--- src/rtl/ctrl_pipe.sv ---
// ctrl_pipe: pipelined main control unit.
// Decodes the ID-stage opcode into a control bundle and carries it through the
// ID/EX, EX/MEM and MEM/WB registers, with load-use stall detection and bubble
// insertion for stalls and EX-resolved branch/jump flushes.
// Optional macro CTRL_PERF_EN adds saturating stall/flush event counters.
module ctrl_pipe #(
    parameter int ALUOP_W = 4,
    parameter int REG_AW  = 5
) (
    input  logic               clk,
    input  logic               rst_n,
    input  logic               id_valid,
    input  logic [5:0]         id_op,
    input  logic [REG_AW-1:0]  id_rs,
    input  logic [REG_AW-1:0]  id_rt,
    input  logic               ex_flush,
    output logic               hazard_stall,
    output logic               ex_valid,
    output logic               ex_regdst,
    output logic               ex_alusrc,
    output logic               ex_branch,
    output logic               ex_jump,
    output logic [ALUOP_W-1:0] ex_aluop,
    output logic               ex_illegal,
    output logic               mem_valid,
    output logic               mem_memread,
    output logic               mem_memwrite,
    output logic               wb_valid,
    output logic               wb_regwrite,
    output logic               wb_memtoreg
`ifdef CTRL_PERF_EN
    ,
    output logic [31:0]        perf_stall_cnt,
    output logic [31:0]        perf_flush_cnt
`endif
);

    localparam logic [5:0] OP_RTYPE = 6'b000000;
    localparam logic [5:0] OP_J     = 6'b000010;
    localparam logic [5:0] OP_BEQ   = 6'b000100;
    localparam logic [5:0] OP_BNE   = 6'b000101;
    localparam logic [5:0] OP_ADDI  = 6'b001000;
    localparam logic [5:0] OP_ANDI  = 6'b001100;
    localparam logic [5:0] OP_ADDIU = 6'b001001;
    localparam logic [5:0] OP_SLTI  = 6'b001010;
    localparam logic [5:0] OP_ORI   = 6'b001101;
    localparam logic [5:0] OP_LW    = 6'b100011;
    localparam logic [5:0] OP_SW    = 6'b101011;
    localparam logic [5:0] OP_JAL   = 6'b000011;

    // Control vector bit positions, MSB first:
    // RegDst, RegWrite, ALUSrc, Branch, MemRead, MemWrite, MemtoReg, Jump
    localparam int C_REGDST   = 7;
    localparam int C_REGWRITE = 6;
    localparam int C_ALUSRC   = 5;
    localparam int C_BRANCH   = 4;
    localparam int C_MEMREAD  = 3;
    localparam int C_MEMWRITE = 2;
    localparam int C_MEMTOREG = 1;
    localparam int C_JUMP     = 0;

    logic [7:0]         dec_ctl;
    logic [3:0]         dec_code;
    logic               dec_illegal;
    logic               dec_uses_rt;

    logic               ex_valid_reg;
    logic [7:0]         ex_ctl_reg;
    logic [ALUOP_W-1:0] ex_aluop_reg;
    logic               ex_illegal_reg;
    logic [REG_AW-1:0]  ex_rt_reg;
    logic [7:0]         ex_ctl_gated;

    logic               mem_valid_reg;
    logic               mem_memread_reg;
    logic               mem_memwrite_reg;
    logic               mem_regwrite_reg;
    logic               mem_memtoreg_reg;

    logic               wb_valid_reg;
    logic               wb_regwrite_reg;
    logic               wb_memtoreg_reg;

    logic               load_bubble;

    // ID-stage opcode decode into control bits, ALUOp code and rt usage
    always_comb begin
        dec_ctl     = 8'b0000_0000;
        dec_code    = 4'd0;
        dec_illegal = 1'b0;
        dec_uses_rt = 1'b0;
        case (id_op)
            OP_RTYPE: begin dec_ctl = 8'b1100_0000; dec_code = 4'd2; dec_uses_rt = 1'b1; end
            OP_J:     begin dec_ctl = 8'b0000_0001; dec_code = 4'd0; end
            OP_BEQ:   begin dec_ctl = 8'b0001_0000; dec_code = 4'd1; dec_uses_rt = 1'b1; end
            OP_BNE:   begin dec_ctl = 8'b0001_0000; dec_code = 4'd3; dec_uses_rt = 1'b1; end
            OP_ADDI:  begin dec_ctl = 8'b0110_0000; dec_code = 4'd4; end
            OP_ANDI:  begin dec_ctl = 8'b0110_0000; dec_code = 4'd5; end
            OP_ADDIU: begin dec_ctl = 8'b0110_0000; dec_code = 4'd6; end
            OP_SLTI:  begin dec_ctl = 8'b0110_0000; dec_code = 4'd7; end
            OP_ORI:   begin dec_ctl = 8'b0110_0000; dec_code = 4'd8; end
            OP_LW:    begin dec_ctl = 8'b0110_1010; dec_code = 4'd4; end
            OP_SW:    begin dec_ctl = 8'b0010_0100; dec_code = 4'd4; dec_uses_rt = 1'b1; end
            OP_JAL:   begin dec_ctl = 8'b0100_0001; dec_code = 4'd0; end
            default:  begin dec_illegal = 1'b1; end
        endcase
    end

    // Load-use hazard: a load in EX whose destination (rt) feeds the ID instruction.
    // A taken flush kills the ID instruction anyway, so it suppresses the stall.
    always_comb begin
        hazard_stall = id_valid & ex_valid_reg & ex_ctl_reg[C_MEMREAD]
                     & (ex_rt_reg != '0)
                     & ((ex_rt_reg == id_rs) | (dec_uses_rt & (ex_rt_reg == id_rt)))
                     & ~ex_flush;
    end

    assign load_bubble = ex_flush | hazard_stall | ~id_valid;

    // ID/EX register: decoded bundle or a bubble
    always_ff @(posedge clk) begin
        if (!rst_n) begin
            ex_valid_reg   <= 1'b0;
            ex_ctl_reg     <= '0;
            ex_aluop_reg   <= '0;
            ex_illegal_reg <= 1'b0;
            ex_rt_reg      <= '0;
        end else if (load_bubble) begin
            ex_valid_reg   <= 1'b0;
            ex_ctl_reg     <= '0;
            ex_aluop_reg   <= '0;
            ex_illegal_reg <= 1'b0;
            ex_rt_reg      <= '0;
        end else begin
            ex_valid_reg   <= 1'b1;
            ex_ctl_reg     <= dec_ctl;
            ex_aluop_reg   <= ALUOP_W'(dec_code);
            ex_illegal_reg <= dec_illegal;
            ex_rt_reg      <= id_rt;
        end
    end

    // A stage that holds no instruction never drives any control high
    generate
        for (genvar gi = 0; gi < 8; gi++) begin : g_ex_gate
            assign ex_ctl_gated[gi] = ex_ctl_reg[gi] & ex_valid_reg;
        end
    endgenerate

    // EX/MEM register: advances every cycle
    always_ff @(posedge clk) begin
        if (!rst_n) begin
            mem_valid_reg    <= 1'b0;
            mem_memread_reg  <= 1'b0;
            mem_memwrite_reg <= 1'b0;
            mem_regwrite_reg <= 1'b0;
            mem_memtoreg_reg <= 1'b0;
        end else begin
            mem_valid_reg    <= ex_valid_reg;
            mem_memread_reg  <= ex_ctl_gated[C_MEMREAD];
            mem_memwrite_reg <= ex_ctl_gated[C_MEMWRITE];
            mem_regwrite_reg <= ex_ctl_gated[C_REGWRITE];
            mem_memtoreg_reg <= ex_ctl_gated[C_MEMTOREG];
        end
    end

    // MEM/WB register: advances every cycle
    always_ff @(posedge clk) begin
        if (!rst_n) begin
            wb_valid_reg    <= 1'b0;
            wb_regwrite_reg <= 1'b0;
            wb_memtoreg_reg <= 1'b0;
        end else begin
            wb_valid_reg    <= mem_valid_reg;
            wb_regwrite_reg <= mem_regwrite_reg & mem_valid_reg;
            wb_memtoreg_reg <= mem_memtoreg_reg & mem_valid_reg;
        end
    end

    assign ex_valid     = ex_valid_reg;
    assign ex_regdst    = ex_ctl_gated[C_REGDST];
    assign ex_alusrc    = ex_ctl_gated[C_ALUSRC];
    assign ex_branch    = ex_ctl_gated[C_BRANCH];
    assign ex_jump      = ex_ctl_gated[C_JUMP];
    assign ex_aluop     = ex_aluop_reg & {ALUOP_W{ex_valid_reg}};
    assign ex_illegal   = ex_illegal_reg & ex_valid_reg;
    assign mem_valid    = mem_valid_reg;
    assign mem_memread  = mem_memread_reg & mem_valid_reg;
    assign mem_memwrite = mem_memwrite_reg & mem_valid_reg;
    assign wb_valid     = wb_valid_reg;
    assign wb_regwrite  = wb_regwrite_reg & wb_valid_reg;
    assign wb_memtoreg  = wb_memtoreg_reg & wb_valid_reg;

`ifdef CTRL_PERF_EN
    // Saturating stall and flush event counters
    always_ff @(posedge clk) begin
        if (!rst_n) begin
            perf_stall_cnt <= '0;
            perf_flush_cnt <= '0;
        end else begin
            if (hazard_stall && (perf_stall_cnt != 32'hFFFF_FFFF)) begin
                perf_stall_cnt <= perf_stall_cnt + 32'd1;
            end
            if (ex_flush && id_valid && (perf_flush_cnt != 32'hFFFF_FFFF)) begin
                perf_flush_cnt <= perf_flush_cnt + 32'd1;
            end
        end
    end
`endif

endmodule
--- config.mk ---
export PLATFORM = asap7
export DESIGN_NAME = ctrl_pipe
export DESIGN_NICKNAME = d
export VERILOG_FILES = /design/src/rtl/ctrl_pipe.sv
export SDC_FILE = /design/constraint.sdc
export NUM_CORES = 1
export LEC_CHECK = 0
export ABC_CLOCK_PERIOD_IN_PS = 265
export BUFFER_PORTS_ARGS = -buffer_cell BUFx2_ASAP7_75t_R
export CAP_MARGIN = 30
export CORE_MARGIN = 1
export CORE_UTILIZATION = 30
export CORNER = TC
export DETAILED_ROUTE_END_ITERATION = 12
export PLACE_DENSITY = 0.56
export SLEW_MARGIN = 20
export SYNTH_ARGS = -nofsm -noshare
export SYNTH_HDL_FRONTEND = slang
export SYNTH_SLANG_ARGS = --single-unit
--- constraint.sdc ---
# times in ps, capacitances in fF
create_clock -name clk -period 265 [get_ports clk]
set_input_delay 26.5 -clock clk [delete_from_list [all_inputs] [get_ports clk]]
set_output_delay 26.5 -clock clk [all_outputs]
set_load 1 [all_outputs]
==> results of run 1 <==
==> power by group through the flow <==
stage               combinational (mW)  clock [mW]  sequential (mW)
floorplan                       0.0239           0            0.118
global placement                0.0306           0            0.118
detailed placement              0.0308           0            0.118
CTS                             0.0328      0.0604            0.113
global route                    0.0344      0.0634            0.113
finish                          0.0327      0.0597            0.113
==> what timing repair did <==
item	4_1_cts	5_1_grt
setup buffers	3	0
hold endpoints to repair	6	0
resized for setup	2	0
endpoints found under the setup margin	1	18
pin swaps	5	5
hold buffers	6	0
==> synth_stat cells <==
master	n
AO21x1	1
AND2x2	4
NOR3x1	1
NOR2x1	19
OAI21x1	3
BUFx6f	2
OR2x2	1
AND4x1	2
OR5x1	1
NAND2x1	3
XOR2x2	10
BUFx3	3
OA31x2	1
AND4x2	6
MAJx3	1
OR3x1	4
OA211x2	2
AND3x1	13
OA21x2	4
INVx5	1
OR4x1	1
DFFHQNx1	25
AOI21x1	2
BUFx2	3
AND5x1	6
AO32x1	1
INVx1	16
==> cell usage in the layout, fill, tap and decap left out, drive strengths merged <==
cell type / Yosys / final
AND2: 4 / 4
AND3: 13 / 13
AND4: 8 / 8
AND5: 6 / 6
AO21: 1 / 1
AO32: 1 / 1
AOI21: 2 / 2
BUF: 8 / 50
DFFHQN: 25 / 25
INV: 17 / 17
MAJ: 1 / 1
NAND2: 3 / 3
NOR2: 19 / 19
NOR3: 1 / 1
OA21: 4 / 4
OA211: 2 / 2
OA31: 1 / 1
OAI21: 3 / 3
OR2: 1 / 1
OR3: 4 / 4
OR4: 1 / 1
OR5: 1 / 1
XOR2: 10 / 10
==> per-layer routing <==
| layer | GRT usage, % | vias up | part of all wire [%] |
|---|---|---|---|
| M7 | 0 | - | 0 |
| M3 | 8.41 | 61 | 47 |
| M6 | 0 | 0 | 0 |
| M2 | 9.16 | 664 | 40 |
| M4 | 1.27 | 23 | 5.8 |
| M1 | - | 543 | - |
| M5 | 2.73 | 0 | 7.0 |
==> cell type report <==
| type | count | area, um^2 | area share (%) |
|---|---|---|---|
| multi-input combinational | 86 | 9.23 | 40.4 |
| sequential | 25 | 7.29 | 31.9 |
| timing repair buffer | 46 | 3.43 | 15.0 |
| tap | 56 | 1.63 | 7.16 |
| inverter | 17 | 0.816 | 3.58 |
| clock buffer | 4 | 0.423 | 1.85 |
==> worst paths after layout <==
kind / startpoint / end / slack (ps) / cells past startpoint
setup / recovery: ex_rt_reg[1]$_SDFF_PP0_ / hazard_stall / -18 / 6
setup reg to reg: ex_rt_reg[1]$_SDFF_PP0_ / ex_ctl_reg[7]$_SDFF_PP0_ / -10 / 6
hold reg to reg: ex_ctl_reg[6]$_SDFF_PP0_ / mem_regwrite_reg$_SDFF_PN0_ / 48 / 1
hold / removal: id_rt[2] / ex_rt_reg[2]$_SDFF_PP0_ / 5 / 3
==> cells by family (layout without fill, tap and decap cells) <==
| kind of cell | Yosys count | after routing | share of synthesized area, % |
|---|---|---|---|
| and+or+nand+nor | 61 | 61 | 32.2 |
| buffers and inverters | 25 | 67 | 8.70 |
| AOI/OAI and AO/OA | 14 | 14 | 9.11 |
| xor gates and xnor gates | 10 | 10 | 8.86 |
| adders and majority gates | 1 | 1 | 0.806 |
| DFF | 25 | 25 | 40.3 |
==> critical path, stage by stage (launching register included) <==
cell and delay [ps]:
DFFHQNx1 69, XOR2x2 39, AND4x1 29, OA211x2 28, OAI21x1 15, INVx2 9
BUFx3 17
==> metrics by stage <==
stage,TNS (ps),setup slack (ps)
global placement,0,14.3
detailed placement,0,14.8
floorplan,0,11.5
finish,-62.4,-18.4
global route,-138,-26.3
CTS,-135,-29.2
==> impl_metrics.toml, run 1 <==
[critical_path]
path_class = "flop to output port"
start_kind = "flop"
worstPathArrival_ps = 257
critPathMaxFanout = 3
worst_setup_path_end_kind = "output port"
critPathRequiredTime_ps = 239

[logic_synthesis]
synth_seq_cells = 25
synth_area_um2 = 18.1
synth_nets = 156
yosysUniqueCellTypes = 27
syn_inst = 136
syn_area_per_cell_um2 = 0.133
yosys.area.top_type = "DFFHQNx1"
ys_warn_count = 1
yosys-top-cells-area = "DFFHQNx1, NOR2x1, XOR2x2"
yosysSeqAreaShare_pct = 40.3
synth_top_cell_area_share_pct = 40.3

[route]
antenna_left = 0
drt-m2-wl_um = 130
num_vias = 1291
routed_wl_um = 329
wl_per_cell_um = 1.41
dr_wl_m4_um = 19
firstDrtPassIters = 3
drc = 0
wl_m3_um = 156
routed_via_density = 5.52
drt-initial-drc-count = 6

[cts]
cts_made_buffers = 3
cts_max_level = 1
clock-sinks = 25
clk_pin_slew_worst_paths_ps = 41
root_buffer = "BUFx2"
cts_tree = "done"
cts_buffer_depth = 2
insertion_delay_ps = 49

[layout]
fin_nets = 199
fillCellCount = 303
diodes = 0
largest_register_ffs = 7
utilization_pct = 39.1
fin_cells = 234
drive_above_1_share_pct = 45.5
area_growth_pct = 26.1
fin_area_um2 = 22.8

[power_and_ir_drop]
peakVddDrop_mv = 1.82
p_total_mw = 0.206
power.switching_mw = 0.0487
p_int_mw = 0.157
combPwrFrac_pct = 15.9
powerDensity_nw_per_um2 = 9010
seq_power_share_pct = 55.0
power_frac_clock_pct = 29.1
total_leakage_power_nw = 18.5
p_sw_share_pct = 23.7

[die]
rows = 28
die_h_um = 9.77
start_util_pct = 31.0
io-pin-count = 37
core_um2 = 58.4
die_w_um = 9.77
dieArea_um2 = 95.4

[outcome]
status = "finished with violations"
violations = "setup timing"

[global_route]
gr-usage-all-layers_pct = 4.40
first_global_vias = 1331
grt_overflow = 0
grt_pass1_wl_um = 551
grt_max_degree = 19

[placement]
port-buffer-count = 36
dpl.cell_count = 222
gp_congestion = 0.488
place_area_um2 = 21.8
dp_hpwl_um = 266

[sta]
slew_viol_final = 0
slew_headroom_pct = 69.0
final.min_clock_period_ps = 283
worst_slew_pin_slew_ps = 99.2
hold_viol_final = 0
grt_setup_unrepaired = "yes"
fin_ws_ps = -18.4
max_freq_mhz = 3530
finClkSkew_ps = 4.67
setup_violations = 8
whs_ps = 4.74
fin_crit_sh_pct = 107

[worst_hold_path]
hold_path.class = "primary input to flop"

[job]
maxCapViolations = 0
Power figures use the tool's default switching activity.
==> inputs of run 2 (changes only) <==
CORE_ASPECT_RATIO = 2   (was unset)
==> run 2 against run 1 <==
Net effect:
- the flow still finishes with violations (setup timing)
- critical path depth unchanged
- total power increased by 5.0%
- first-iteration DRC count increased to 5.7 times the previous value
- register-to-register slack improved by 7 ps
- setup slack got worse by 0.20 ps
- worst hold slack got worse by 0.71 ps
- final area increased by 3.5%
- combinational power about the same
- cell count increased by 10%
- sequential cell count unchanged
==> impl_metrics.toml, run 2 (synthesized netlist as in run 1, its figures left out) <==
[outcome]
status = "finished with violations"
violations = "setup timing"

[cts]
clk_pin_slew_worst_paths_ps = 27
cts_tree = "done"
cts_buffer_depth = 2
clock-sinks = 25
root_buffer = "BUFx4"
cts_max_level = 1
insertion_delay_ps = 54
cts_made_buffers = 3

[sta]
grt_setup_unrepaired = "yes"
final.min_clock_period_ps = 284
slew_viol_final = 0
slew_headroom_pct = 69.7
fin_ws_ps = -18.6
worst_slew_pin_slew_ps = 96.8
setup_tns_ps = -25.9
hold_viol_final = 0
whs_ps = 4.03
max_freq_mhz = 3530
setup_violations = 4
fin_crit_sh_pct = 107
finClkSkew_ps = 3.42

[critical_path]
critPathMaxFanout = 3
path_class = "flop to output port"
critPathRequiredTime_ps = 239
worstPathArrival_ps = 257
worst_setup_path_end_kind = "output port"
start_kind = "flop"

[placement]
dp_slack_ps = 15.9
port-buffer-count = 36
gp_congestion = 0.483
place_area_um2 = 22.5
dp_hpwl_um = 292

[layout]
largest_register_ffs = 7
fillCellCount = 307
area_growth_pct = 30.5
diodes = 0
drive_above_1_share_pct = 45.5
final_cell_mix = "BUFx2, DFFHQNx1, NOR2x1"
fin_area_um2 = 23.6
fin_nets = 199
layout_commonest_cell = "BUFx2"

[worst_hold_path]
hold_path.class = "primary input to flop"

[power_and_ir_drop]
peakVddDrop_mv = 4.32
powerDensity_nw_per_um2 = 9150
total_leakage_power_nw = 18.6
p_total_mw = 0.216

[route]
num_vias = 1295
firstDrtPassIters = 2
wl_per_cell_um = 1.33
drc = 0
drt-m2-wl_um = 101
dr_wl_m4_um = 25
top_layer = "M5"
routed_wl_um = 342
drt-initial-drc-count = 34
wl_m3_um = 193
routed_via_density = 5.02
antenna_left = 0

[die]
io-pin-count = 37
die_h_um = 13.0
die_w_um = 7.49
dieArea_um2 = 97.2
rows = 40
core_um2 = 58.9
start_util_pct = 30.7

[global_route]
grt_max_degree = 19
gr-usage-all-layers_pct = 4.39
grt_overflow = 0
first_global_vias = 1338
grt_pass1_wl_um = 543

[job]
maxCapViolations = 0
-- run 2: cell count changes in the layout (fill, tap and decap cells not counted) --
cell and change:
BUFx4 +3, BUFx2 -3
-- run 2: cell type report --
class	instances	area [um^2]	area share, %
Tap cell	80	2.33	9.88
Inverter	17	0.816	3.46
Timing Repair Buffer	46	3.43	14.5
Multi-Input combinational cell	86	9.23	39.1
Clock buffer	4	0.510	2.16
Sequential cell	25	7.29	30.9
-- run 2: worst paths after layout --
kind                                                from                     endpoint  slack [ps]  cells past startpoint
worst max-delay path             ex_rt_reg[3]$_SDFF_PP0_                 hazard_stall         -19                      6
worst min-delay path                            id_rt[2]      ex_rt_reg[2]$_SDFF_PP0_           4                      3
worst max register to register   ex_rt_reg[3]$_SDFF_PP0_     ex_ctl_reg[7]$_SDFF_PP0_          -3                      6
worst min register to register  ex_ctl_reg[2]$_SDFF_PP0_  mem_memwrite_reg$_SDFF_PN0_          49                      1
-- run 2: what timing repair did --
item | in CTS | in global routing
pin swaps | 6 | 5
setup buffers | 3 | 0
hold endpoints to repair | 6 | 0
endpoints found under the setup margin | 1 | 12
hold buffers | 6 | 0
gates resized for setup | 2 | 0
-- run 2: power breakdown --
part / leakage (nW) / switching (mW) / internal [mW]
registers: 5.50 / 0.00111 / 0.112
logic: 12.5 / 0.0154 / 0.0173
clock network: 0.665 / 0.0333 / 0.0364
-- run 2: metal layers --
metal | global-route usage [%] | vias to the layer above
M1 | - | 543
M2 | 6.20 | 672
M3 | 10.6 | 56
M4 | 1.83 | 24
M5 | 2.59 | 0
M6 | 0 | 0
M7 | 0 | -
-- run 2: through the flow --
step / util (%) / std cells
3_3_place_gp: 38.2 / 246
5_1_grt: 40.1 / 258
6_report: 40.1 / 258
3_5_place_dp: 38.2 / 246
2_1_floorplan: - / 136
4_1_cts: 40.3 / 259
-- run 2: critical path, cell delays in order (launching register included) --
cell and delay, ps:
DFFHQNx1 65, XOR2x2 39, AND4x1 29, OA211x2 28
OAI21x1 14, INVx2 9, BUFx3 17
==> inputs of run 3 (changes only) <==
ABC_CLOCK_PERIOD_IN_PS = 290   (was 265)
CORE_MARGIN = 2.5   (was 1)
GPL_TIMING_DRIVEN = 0   (was unset)
clock period = 290 ps   (was 265 ps; I/O delays follow)
==> run 3 against run 2 <==
Net effect:
- the flow now finishes without violations
- sequential power down 9.6%
- via count down 1.8%
- total power down 19%
- sequential cell count unchanged
- register-to-register slack better by 10 ps
- combinational power down 7.0%
- clock-buffer cell count unchanged
- highest routed layer unchanged
==> impl_metrics.toml, run 3 (synthesized netlist as in run 1, its figures left out) <==
[outcome]
status = "finished, final reports clean"

[sta]
fin_crit_sh_pct = 99.7
max_freq_mhz = 3460
grt_setup_unrepaired = "yes"
worst_slew_pin_slew_ps = 63.0
final.min_clock_period_ps = 289
slew_viol_final = 0
setup_violations = 0
finClkSkew_ps = 5.06
hold_viol_final = 0
slew_headroom_pct = 80.3

[placement]
place_area_um2 = 22.7
gp_congestion = 0.470
dpl.cell_count = 246
port-buffer-count = 32
dp_hpwl_um = 348

[route]
drt-m2-wl_um = 126
wl_m3_um = 201
routed_wl_um = 392
firstDrtPassIters = 2
routed_via_density = 4.93
drt-initial-drc-count = 14
dr_wl_m4_um = 30
wl_per_cell_um = 1.52
drc = 0
num_vias = 1272
antenna_left = 0

[cts]
cts_tree = "done"
insertion_delay_ps = 49
cts_max_level = 1
clk_pin_slew_worst_paths_ps = 39
clock-sinks = 25
cts_made_buffers = 3
root_buffer = "BUFx2"
cts_buffer_depth = 2

[critical_path]
start_kind = "flop"
timing.rr.end = "ex_ctl_reg[0]$_SDFF_PP0_"
crit_path_max_incr_delay_ps = 68
cp-startpoint = "ex_rt_reg[2]$_SDFF_PP0_"
crit_slowest_cell = "DFFHQNx1"
critPathMaxFanout = 3
critPathRequiredTime_ps = 261
r2r_setup_slack_ps = 8
rr_worst_depth = 7
cp.depth = 6
r2r-start = "ex_rt_reg[2]$_SDFF_PP0_"
crit_buf_inv = 2
worst_setup_path_end_kind = "output port"
crit_chain = "XOR2x2 > AND4x1 > OA211x2 > OAI21x1 > INVx2 > BUFx3"
critical-path-top-delay-family = "flip-flops"
path_class = "flop to output port"
critPathCapture = "hazard_stall"
worstPathArrival_ps = 260

[layout]
fin_cells = 258
fillCellCount = 312
diodes = 0
area_growth_pct = 30.4
fin_area_um2 = 23.6
final_cell_mix = "BUFx2, DFFHQNx1, NOR2x1"
fin_nets = 201
layout_commonest_cell = "BUFx2"
drive_above_1_share_pct = 46.1
largest_register_ffs = 7
final-seq-area_um2 = 7.29
multi_input_comb_area_um2 = 9.23

[power_and_ir_drop]
powerDensity_nw_per_um2 = 7450
peakVddDrop_mv = 3.78
total_leakage_power_nw = 18.8

[die]
die_h_um = 16.0
rows = 39
start_util_pct = 31.8
io-pin-count = 37
dieArea_um2 = 168
die_w_um = 10.5
core_um2 = 56.9

[global_route]
grt_overflow = 0
grt_max_degree = 14
gr-usage-all-layers_pct = 2.84
grt_pass1_wl_um = 607
first_global_vias = 1329

[worst_hold_path]
hold_path.class = "primary input to flop"

[job]
maxCapViolations = 0
## run 3: cell types whose count changed in the layout (fill, tap and decap cells not counted), sizes merged
cell  previous run  this run
BUF             50        52
## run 3: through the flow
step                setup slack [ps]  total power [mW]  setup TNS, ps  util (%)  hold WS [ps]
floorplan                       36.5             0.130              0         -          30.9
global placement                15.2             0.137              0      39.9          49.3
detailed placement              12.4             0.138              0      39.9          49.5
CTS                            -14.7             0.177          -14.7      41.4          2.21
global route                   -9.22             0.182          -9.31      41.5        0.0513
finish                         0.900             0.176              0      41.5          3.39
## run 3: worst min-delay path by stage
stage / start / end / slack, ps / depth (start not counted)
after floorplan: id_rt[0] / ex_rt_reg[0]$_SDFF_PP0_ / 31 / 1
after global placement: ex_ctl_reg[6]$_SDFF_PP0_ / mem_regwrite_reg$_SDFF_PN0_ / 49 / 1
after detailed placement: ex_ctl_reg[6]$_SDFF_PP0_ / mem_regwrite_reg$_SDFF_PN0_ / 49 / 1
after CTS: rst_n / ex_ctl_reg[7]$_SDFF_PP0_ / 2 / 2
after global routing: rst_n / ex_ctl_reg[7]$_SDFF_PP0_ / 0.05 / 2
final: rst_n / ex_ctl_reg[7]$_SDFF_PP0_ / 3 / 2
## run 3: cell type report
| cell class | count | area share, % |
|---|---|---|
| Buffer | 7 | 2.66 |
| Clock buffer | 4 | 1.24 |
| Inverter | 17 | 3.46 |
| Multi-Input combinational cell | 86 | 39.1 |
| Sequential cell | 25 | 30.9 |
| Tap cell | 78 | 9.64 |
| Timing Repair Buffer | 41 | 13.0 |
## run 3: timing repair
item | 4_1_cts | 5_1_grt
endpoints found under the setup margin | 1 | 1
hold endpoints to repair | 5 | 0
hold buffers | 5 | 0
gates resized for setup | 2 | 0
pin swaps | 5 | 3
setup buffers | 2 | 2
## run 3: worst reg2reg max path: stages, from the launching register on
cell	delay, ps
DFFHQNx1	68
XOR2x2	34
AND4x1	18
OA211x2	36
OAI21x1	23
BUFx3	23
BUFx3	23
AND5x1	43
## run 3: power breakdown
group          switching, mW  internal (mW)  total, mW
registers           0.000997          0.102      0.103
logic                 0.0140         0.0163     0.0304
clock network         0.0277         0.0141     0.0418
## run 3: metal layers
layer | global-route usage [%] | part of all wire, % | up-vias
M1 | - | - | 547
M2 | 4.38 | 32 | 653
M3 | 6.18 | 51 | 51
M4 | 1.33 | 7.7 | 21
M5 | 1.90 | 8.7 | 0
M6 | 0 | 0 | 0
M7 | 0 | 0 | -
